`src/rtl/imm_extend_unit.sv`:
```
// Registered immediate extender (sign/zero/upper/branch) with valid/ready and a 2-entry skid buffer.
// Optional build macro IMM_BRANCH_TARGET_EN adds in_pc and makes mode 11 produce a full branch target.
module imm_extend_unit #(
  parameter int IN_W  = 16,
  parameter int OUT_W = 32
) (
  input  logic             clk,
  input  logic             rst_n,
  input  logic             in_valid,
  output logic             in_ready,
  input  logic [IN_W-1:0]  in_imm,
  input  logic [1:0]       in_mode,
`ifdef IMM_BRANCH_TARGET_EN
  input  logic [OUT_W-1:0] in_pc,
`endif
  output logic             out_valid,
  input  logic             out_ready,
  output logic [OUT_W-1:0] out_data,
  output logic [1:0]       out_mode
);

  typedef enum logic [1:0] {
    MODE_SEXT   = 2'b00,
    MODE_ZEXT   = 2'b01,
    MODE_UPPER  = 2'b10,
    MODE_BRANCH = 2'b11
  } immMode_e;

  logic             inXfer;
  logic             mainFree;
  logic             skidValid;
  logic             skidNext;
  logic [OUT_W-1:0] skidData;
  logic [1:0]       skidMode;
  logic [OUT_W-1:0] sext;
  logic [OUT_W-1:0] branchOff;
  logic [OUT_W-1:0] conv;

  assign inXfer   = in_valid && in_ready;
  assign mainFree = !out_valid || out_ready;
  // A beat in the skid always moves to main when it frees, so skid can only stay or fill while main is stalled.
  assign skidNext = mainFree ? 1'b0 : (skidValid || inXfer);

  always_comb begin
    sext      = {{(OUT_W-IN_W){in_imm[IN_W-1]}}, in_imm};
    branchOff = {sext[OUT_W-3:0], 2'b00};
    conv      = '0;
    unique case (immMode_e'(in_mode))
      MODE_SEXT:   conv = sext;
      MODE_ZEXT:   conv = {{(OUT_W-IN_W){1'b0}}, in_imm};
      MODE_UPPER:  conv = {in_imm, {(OUT_W-IN_W){1'b0}}};
`ifdef IMM_BRANCH_TARGET_EN
      // The pc is folded into the converted value, so the skid carries it implicitly.
      MODE_BRANCH: conv = in_pc + OUT_W'(4) + branchOff;
`else
      MODE_BRANCH: conv = branchOff;
`endif
      default:     conv = '0;
    endcase
  end

  always_ff @(posedge clk) begin
    if (!rst_n) begin
      out_valid <= 1'b0;
      out_data  <= '0;
      out_mode  <= '0;
      skidValid <= 1'b0;
      skidData  <= '0;
      skidMode  <= '0;
      in_ready  <= 1'b0;
    end else begin
      in_ready <= !skidNext;
      if (mainFree) begin
        if (skidValid) begin
          out_valid <= 1'b1;
          out_data  <= skidData;
          out_mode  <= skidMode;
          skidValid <= 1'b0;
        end else begin
          out_valid <= inXfer;
          if (inXfer) begin
            out_data <= conv;
            out_mode <= in_mode;
          end
        end
      end else if (inXfer) begin
        skidValid <= 1'b1;
        skidData  <= conv;
        skidMode  <= in_mode;
      end
    end
  end

endmodule

```
`config.mk`:
```
export PLATFORM = asap7
export DESIGN_NAME = imm_extend_unit
export DESIGN_NICKNAME = d
export VERILOG_FILES = /design/src/rtl/imm_extend_unit.sv
export SDC_FILE = /design/constraint.sdc
export NUM_CORES = 1
export LEC_CHECK = 0
export BUFFER_PORTS_ARGS = -buffer_cell BUFx2_ASAP7_75t_R
export CAP_MARGIN = 20
export CORE_ASPECT_RATIO = 1.5
export CORE_MARGIN = 2.5
export CORE_UTILIZATION = 62
export CORNER = BC
export DETAILED_ROUTE_END_ITERATION = 7
export GPL_ROUTABILITY_DRIVEN = 0
export PLACE_DENSITY = 0.95
export SYNTH_ARGS = -nofsm -noshare
export SYNTH_HDL_FRONTEND = slang
export SYNTH_SLANG_ARGS = --single-unit
```
`constraint.sdc`:
```
# times in ps, capacitances in fF
create_clock -name clk -period 270 [get_ports clk]
set_clock_uncertainty 20 [all_clocks]
set_input_delay 13.5 -clock clk [delete_from_list [all_inputs] [get_ports clk]]
set_output_delay 13.5 -clock clk [all_outputs]
set_load 0.5 [all_outputs]
```
==> impl_metrics.json, run 1 <==
{
  "overflow": 0,
  "relSlewSlack_pct": 66.0,
  "synth-seq-area-share_pct": 39.9,
  "yosys.area.top_type_share_pct": 39.9,
  "synth_xor_xnor_area_share_pct": 0,
  "hold_class": "primary input to flop",
  "critPathKind": "flop to flop",
  "finalHoldWorstSlack_ps": 0.815,
  "cts_tree": "built",
  "cp.required_ps": 289,
  "fp.dieH_um": 16.2,
  "yosys.area_share.simple_pct": 17.5,
  "grt_use_m2_pct": 13.0,
  "period_share_pct": 86.0,
  "grt_pass1_vias": 3661,
  "track_usage_pct": 6.89,
  "setup_tns_ps": 0,
  "critical_path_arrival_ps": 251,
  "place_ws_ps": 67.0,
  "remaining_drc_errors": 0,
  "synth_ff_type": "DFFHQNx1",
  "firstDrtPassIters": 3,
  "ir_drop_mv": 4.97,
  "utilization_pct": 77.8,
  "rsz0062_at_grt": "no",
  "yosysMostFrequentCell": "DFFHQNx1",
  "synth-seq-cells": 71,
  "m3_usage_pct": 14.8,
  "async_flop_share_pct": 0,
  "ctsResizeCount": 0,
  "maxSlewViolCount": 0,
  "grt_pass1_wl_um": 1790,
  "m2_length_um": 353,
  "leakage_nw": 38.4,
  "clk_latency_ps": 46,
  "crit_fanout": 68,
  "hold_viol": 0,
  "wl_per_cell_um": 2.03,
  "core-area_um2": 79.9,
  "max_freq_ghz": 4.31,
  "dr_total_vias": 3994,
  "grt_max_degree": 69,
  "drtAntennaViolNets": 0,
  "synth_area_leaders": "DFFHQNx1 40%, NAND2x1 11%, OA211x2 8.8%",
  "cts_sinks": 71,
  "worst_slack_ps": 37.9,
  "die-area_um2": 202,
  "drive_above_1_share_pct": 45.7,
  "yosysWarnings": 1,
  "drt_first_iter_violations": 113,
  "setup.worst_path.start_class": "flop",
  "avgSynthCellArea_um2": 0.135,
  "cts_root_buf": "BUFx4",
  "die_w_um": 12.5,
  "power_density_nw_per_um2": 14400,
  "nets": 507,
  "htreeDepth": 3,
  "m3_length_um": 609,
  "start_util_pct": 64.9,
  "synth.distinct_cells": 26,
  "vias_per_cell": 7.01,
  "io_buffers": 57,
  "cap_viol_max_count": 0,
  "ys_top_cells_by_count": "71 x DFFHQNx1, 63 x NAND2x1, 39 x OA211x2",
  "wl_um": 1160,
  "setup_viol": 0,
  "synth_comb_area_leader": "compound AO/OA/AOI/OAI gates",
  "io_pins": 58,
  "busiest_layer": "M3",
  "synth_area_um2": 51.8,
  "worst_pin_slew_ps": 109,
  "grt_use_m4_pct": 3.40,
  "status": "finished, final reports clean",
  "dpl.hpwl_um": 744,
  "clk_pin_slew_ps": 16,
  "area_growth_pct": 19.9,
  "route.m4.wl_um": 155,
  "fp-row-count": 40,
  "antenna_cells": 0,
  "synth_area_leader_cell": "DFFHQNx1",
  "cts_buffers": 9,
  "synthCells": 385,
  "yosys.area_share.adder_pct": 0,
  "syn-num-nets": 407,
  "fin_crit_ps": 232,
  "clock_path_buffers": 2,
  "synth_compound_area_share_pct": 32.5,
  "critical_path.endpoint_type": "flop"
}
==> registers in the layout (all words and copies together), names as in the netlist <==
register and count:
skidData 32, out_valid 1, out_mode 2, skidMode 2, in_ready 1, skidValid 1
out_data 32
==> layout by cell type, fill, tap and decap left out <==
master / n
AND2x2: 3
AND2x4: 1
AND3x1: 7
AND4x1: 1
AO211x2: 15
AO21x1: 35
AO21x2: 1
AO22x1: 14
AO32x1: 28
BUFx12: 1
BUFx2: 118
BUFx24: 1
BUFx3: 5
BUFx4: 9
BUFx4f: 4
BUFx6f: 2
DFFHQNx1: 71
INVx1: 36
INVx2: 3
INVx3: 1
NAND2x1: 63
NOR2x1: 6
OA211x2: 39
OA21x2: 5
OR2x2: 15
OR3x1: 2
OR3x2: 1
OR4x1: 3
==> cell families after synthesis <==
kind of cell,count (synthesis)
AO/OA/AOI/OAI,137
buffers and inverters,75
flip-flops,71
AND/OR/NAND/NOR,102
==> cell type report <==
| type | instances | area (um^2) |
|---|---|---|
| clock buffer | 16 | 2.13 |
| fill | 345 | 17.8 |
| inverter | 40 | 1.82 |
| multi-input combinational | 239 | 25.9 |
| sequential | 71 | 20.7 |
| tap | 80 | 2.33 |
| timing repair buffer | 124 | 9.26 |
==> per-layer routing <==
metal	vias to the layer above	share of wire, %
M1	1562	-
M2	2105	31
M3	288	53
M4	37	13
M5	2	3.0
M6	0	0
M7	-	0
==> where the power goes <==
part | internal (W) | switching [W]
clock network | 0.000193 | 0.000140
registers | 0.000415 | 0.00000627
logic | 0.0000750 | 0.0000640
==> stage by stage <==
step           std cells  area, um^2  total power (W)
2_1_floorplan        385        51.8         0.000530
3_3_place_gp         494        55.6         0.000553
3_5_place_dp         494        55.6         0.000555
4_1_cts              570        62.1         0.000892
5_1_grt              570        62.1         0.000911
6_report             570        62.1         0.000894
==> final timing paths <==
| kind | end | start | slack [ps] | cells past startpoint |
|---|---|---|---|---|
| hold reg to reg | out_data[28]$_SDFFE_PN0P_ | out_data[28]$_SDFFE_PN0P_ | 23 | 2 |
| setup reg to reg | skidData[13]$_SDFFE_PN0P_ | out_valid$_SDFFE_PN0P_ | 38 | 6 |
| setup / recovery | skidData[13]$_SDFFE_PN0P_ | out_valid$_SDFFE_PN0P_ | 38 | 6 |
| hold / removal | skidData[15]$_SDFFE_PN0P_ | in_imm[13] | 0.8 | 4 |
==> critical path, stage by stage, from the launching register on <==
cell,delay (ps)
DFFHQNx1,43
OR2x2,25
OR3x2,26
BUFx6f,30
NAND2x1,20
OA211x2,22
BUFx2,13
==> repair_timing <==
item | in CTS | in global routing
endpoints found under the setup margin | 0 | 0
hold buffers | 60 | 0
setup buffers | 0 | 0
hold endpoints to repair | 64 | 0
(Power assumes the default switching activity.)
==> inputs of run 2 (changes only) <==
--- a/config.mk
+++ b/config.mk
@@ -9,11 +9,11 @@
 export CAP_MARGIN = 20
 export CORE_ASPECT_RATIO = 1.5
 export CORE_MARGIN = 2.5
-export CORE_UTILIZATION = 62
+export CORE_UTILIZATION = 30
 export CORNER = BC
 export DETAILED_ROUTE_END_ITERATION = 7
 export GPL_ROUTABILITY_DRIVEN = 0
-export PLACE_DENSITY = 0.95
+export PLACE_DENSITY = 0.59
 export SYNTH_ARGS = -nofsm -noshare
 export SYNTH_HDL_FRONTEND = slang
 export SYNTH_SLANG_ARGS = --single-unit
==> impl_metrics.json, run 2 (synthesized netlist as in run 1, its figures left out) <==
{
  "fp.dieH_um": 21.1,
  "overflow": 0,
  "worst_pin_slew_ps": 132,
  "reg.largest.list": "out_data: 32 flops, skidData: 32 flops",
  "m3_length_um": 617,
  "firstDrtPassIters": 4,
  "remaining_drc_errors": 0,
  "vias_per_cell": 6.34,
  "max_freq_ghz": 4.76,
  "utilization_pct": 37.7,
  "grt_pass1_wl_um": 1900,
  "max_stage_delay_ps": 44,
  "grt_max_degree": 59,
  "route.m4.wl_um": 101,
  "area_growth_pct": 21.6,
  "layout_commonest_cell": "BUFx2",
  "setup.worst_path.start_class": "flop",
  "drt_first_iter_violations": 81,
  "cap_viol_max_count": 0,
  "worst_slack_ps": 60.1,
  "core-area_um2": 167,
  "wl_um": 1230,
  "clk_latency_ps": 47,
  "multi_input_area_um2": 25.9,
  "clock_path_buffers": 2,
  "cp.required_ps": 290,
  "track_usage_pct": 4.44,
  "leakage_nw": 38.5,
  "cp_cell_sequence": "OR2x2 -> OR3x2 -> BUFx6f -> NAND2x1 -> OA211x2 -> BUFx2",
  "dr_total_vias": 3822,
  "critPathKind": "flop to flop",
  "cts_root_buf": "BUFx4",
  "wl_per_cell_um": 2.05,
  "nets": 505,
  "crit_path_top_delay_cell": "DFFHQNx1",
  "period_share_pct": 77.7,
  "dpl.hpwl_um": 875,
  "io_buffers": 57,
  "seqCellArea_um2": 20.7,
  "fillerInstances": 846,
  "layout_common_cells": "114 x BUFx2, 71 x DFFHQNx1, 63 x NAND2x1",
  "maxSlewViolCount": 0,
  "drtAntennaViolNets": 0,
  "start_util_pct": 31.0,
  "setup_tns_ps": 0,
  "die-area_um2": 332,
  "status": "finished, final reports clean",
  "cts_buffers": 9,
  "setup_viol": 0,
  "hold_viol": 0,
  "antenna_cells": 0,
  "critical_path_arrival_ps": 230,
  "clk_pin_slew_ps": 17,
  "io_pins": 58,
  "die_w_um": 15.7,
  "grt_pass1_vias": 3574,
  "cts_sinks": 71,
  "fp-row-count": 58,
  "cts_tree": "built",
  "ir_drop_mv": 4.60,
  "fin_crit_ps": 210,
  "place_ws_ps": 54.2,
  "power_density_nw_per_um2": 14200,
  "rsz0062_at_grt": "no",
  "relSlewSlack_pct": 58.6,
  "htreeDepth": 3,
  "hold_class": "primary input to flop",
  "m2_length_um": 486,
  "crit_fanout": 38,
  "critical_path.endpoint_type": "flop",
  "drive_above_1_share_pct": 45.4,
  "ctsResizeCount": 0
}
-- run 2: final timing paths --
kind | startpoint | slack [ps] | cells after the start | end
worst min register to register | out_data[23]$_SDFFE_PN0P_ | 24 | 2 | out_data[23]$_SDFFE_PN0P_
worst max register to register | out_valid$_SDFFE_PN0P_ | 60 | 6 | skidData[13]$_SDFFE_PN0P_
worst min-delay path | in_mode[1] | 1 | 3 | skidMode[1]$_SDFFE_PN0P_
worst max-delay path | out_valid$_SDFFE_PN0P_ | 60 | 6 | skidData[13]$_SDFFE_PN0P_
-- run 2: metal layers --
layer	part of all wire, %	track usage [%]
M2	39	9.48
M3	50	9.00
M4	8.2	1.77
M5	2.4	1.28
M6	0	0
M7	0	0
-- run 2: worst max-delay path, delay by kind of cell (launching register included) --
family                 cells  cell delay (ps)
buffers and inverters      2               36
and+or+nand+nor            3               68
DFF                        1               44
AOI/OAI and AO/OA          1               21
-- run 2: per-stage QoR --
step | hold WS (ps) | total power (W) | cell area (um^2) | instances
after global placement | 18.7 | 0.000557 | 56.8 | 531
final | 1.47 | 0.000894 | 63.0 | 603
after global routing | 0.762 | 0.000915 | 63.0 | 603
after detailed placement | 19.3 | 0.000558 | 56.8 | 531
after CTS | 0.428 | 0.000898 | 63.0 | 603
after floorplan | 4.58 | 0.000530 | 51.8 | 385
-- run 2: timing repair --
item                      4_1_cts  5_1_grt
setup buffers                   0        0
hold endpoints to repair       69        0
hold buffers                   57        0
-- run 2: area by class of cell --
cell class                      count  share of cell area, %
Clock inverter                      3                  0.393
Multi-Input combinational cell    239                   41.0
Clock buffer                       12                   2.89
Tap cell                          116                   5.37
Sequential cell                    71                   32.8
Inverter                           40                   2.89
Timing Repair Buffer              122                   14.6
-- run 2: report_power, final --
part	internal (W)	leakage, nW	switching (W)
Clock	0.000185	1.78	0.000149
Combinational	0.0000751	25.0	0.0000641
Sequential	0.000414	11.6	0.00000610
==> inputs of run 3 (changes only) <==
==> constraint.sdc (replaced) <==
# times in ps, capacitances in fF
create_clock -name clk -period 210 [get_ports clk]
set_clock_uncertainty 20 [all_clocks]
set_input_delay 10.5 -clock clk [delete_from_list [all_inputs] [get_ports clk]]
set_output_delay 10.5 -clock clk [all_outputs]
set_load 0.5 [all_outputs]
==> impl_metrics.json, run 3 (synthesized netlist as in run 1, its figures left out) <==
{
  "die-area_um2": 332,
  "firstDrtPassIters": 3,
  "min_to": "skidData[26]$_SDFFE_PN0P_",
  "cts_sinks": 71,
  "hold_viol": 0,
  "vias_per_cell": 6.15,
  "track_usage_pct": 4.40,
  "wl_um": 1200,
  "overflow": 0,
  "cp_cell_sequence": "OR2x2 -> OR3x2 -> BUFx6f -> NAND2x1 -> OA211x2 -> BUFx2",
  "setup_tns_ps": 0,
  "drive_above_1_share_pct": 46.0,
  "start_util_pct": 31.0,
  "io_pins": 58,
  "whs_path_depth": 3,
  "switching_power_w": 0.000281,
  "fp.dieH_um": 21.1,
  "remaining_drc_errors": 0,
  "cap_viol_max_count": 0,
  "setup_viol": 0,
  "layout_common_cells": "117 x BUFx2, 71 x DFFHQNx1, 63 x NAND2x1",
  "reg.largest.list": "out_data: 32 flops, skidData: 32 flops",
  "clk_latency_ps": 47,
  "core-area_um2": 167,
  "cts_root_buf": "BUFx4",
  "p_seq_share_pct": 44.3,
  "fp-row-count": 58,
  "period_share_pct": 98.8,
  "combPwrFrac_pct": 14.7,
  "clockPowerShare_pct": 41.0,
  "ctsResizeCount": 0,
  "cp.required_ps": 230,
  "clock_path_buffers": 2,
  "reg2reg_slack_ps": 3,
  "intPower_w": 0.000938,
  "area_growth_pct": 23.3,
  "fin_crit_ps": 207,
  "antenna_cells": 0,
  "critical_path_arrival_ps": 227,
  "max_freq_ghz": 4.82,
  "cts_buffers": 9,
  "wl_per_cell_um": 1.96,
  "layout_commonest_cell": "BUFx2",
  "nets": 510,
  "relSlewSlack_pct": 58.3,
  "setup.worst_path.start_class": "flop",
  "power_density_nw_per_um2": 19100,
  "critPathKind": "flop to flop",
  "r2r_start": "out_valid$_SDFFE_PN0P_",
  "die_w_um": 15.7,
  "place_ws_ps": 17.6,
  "dpl.hpwl_um": 871,
  "leakage_nw": 39.4,
  "htreeDepth": 3,
  "status": "finished, final reports clean",
  "worst_pin_slew_ps": 133,
  "crit_fanout": 36,
  "io_buffers": 57,
  "rsz0062_at_grt": "no",
  "clk_pin_slew_ps": 19,
  "ir_drop_mv": 5.77,
  "grt_pass1_wl_um": 1900,
  "dr_total_vias": 3743,
  "grt_max_degree": 59,
  "max_stage_delay_ps": 44,
  "stdcell_area_um2": 63.9,
  "critical_path.endpoint_type": "flop",
  "hold_class": "primary input to flop",
  "drtAntennaViolNets": 0,
  "r2r_end": "skidData[14]$_SDFFE_PN0P_",
  "netSwitchingFraction_pct": 23.0,
  "rr_worst_depth": 6,
  "finalHoldWorstSlack_ps": 1.73,
  "worst_slack_ps": 2.50,
  "maxSlewViolCount": 0,
  "drt_first_iter_violations": 100,
  "cts_tree": "built",
  "crit_path_top_delay_cell": "DFFHQNx1",
  "dpl_cell_area_um2": 57.1,
  "hp-start": "rst_n",
  "grt_pass1_vias": 3646
}
run 3: changes by cell type in the layout (fill, tap and decap cells not counted), sizes merged:
cell  delta
INV      -2
BUF      +8
run 3: power by group through the flow:
stage	Clock [W]	Sequential (W)	Combinational, W
global route	0.000520	0.000541	0.000190
finish	0.000499	0.000540	0.000179
global placement	0	0.000559	0.000158
detailed placement	0	0.000560	0.000159
floorplan	0	0.000559	0.000122
CTS	0.000504	0.000541	0.000182
run 3: worst max-delay path by stage:
stage / to / slack, ps / from / cells past startpoint
2_1_floorplan: skidData[10]$_SDFFE_PN0P_ / 28 / out_valid$_SDFFE_PN0P_ / 5
3_3_place_gp: out_data[4]$_SDFFE_PN0P_ / 18 / skidValid$_SDFFE_PP0P_ / 4
3_5_place_dp: out_data[6]$_SDFFE_PN0P_ / 18 / skidValid$_SDFFE_PP0P_ / 4
4_1_cts: skidData[11]$_SDFFE_PN0P_ / 9 / out_valid$_SDFFE_PN0P_ / 6
5_1_grt: skidData[11]$_SDFFE_PN0P_ / 0.5 / out_valid$_SDFFE_PN0P_ / 6
6_report: skidData[14]$_SDFFE_PN0P_ / 3 / out_valid$_SDFFE_PN0P_ / 6
run 3: final cells by class:
type	instances	area, um^2
flip-flops and latches	71	20.7
clock buffers	15	2.41
fillers	843	104
repair buffers	127	9.64
clock inverters	1	0.102
inverters	40	1.82
multi-input cells	239	25.9
well taps	116	3.38
run 3: routing by layer:
layer / wire [um] / up-vias / global-route usage [%] / share of wire [%]
M1: - / 1568 / - / -
M5: 31 / 0 / 1.40 / 2.6
M6: 0 / 0 / 0 / 0
M2: 469 / 1987 / 9.45 / 39
M7: 0 / - / 0 / 0
M4: 105 / 33 / 1.70 / 8.8
M3: 588 / 155 / 8.82 / 49
run 3: metrics by stage:
step	std cells	util [%]	power, W
5_1_grt	609	38.2	0.00125
3_3_place_gp	533	34.1	0.000717
3_5_place_dp	533	34.1	0.000718
6_report	609	38.2	0.00122
2_1_floorplan	385	-	0.000681
4_1_cts	609	38.2	0.00123
run 3: timing repair:
action,in CTS,in global routing
hold buffers,60,0
setup buffers,0,0
setup endpoints to repair,0,0
hold endpoints to repair,66,0
run 3: worst max-delay path, delay by kind of cell, from the launching register on:
| kind | cells | cell delay (ps) |
|---|---|---|
| simple gates | 3 | 66 |
| flops | 1 | 44 |
| buf+inv | 2 | 35 |
| compound gates | 1 | 21 |
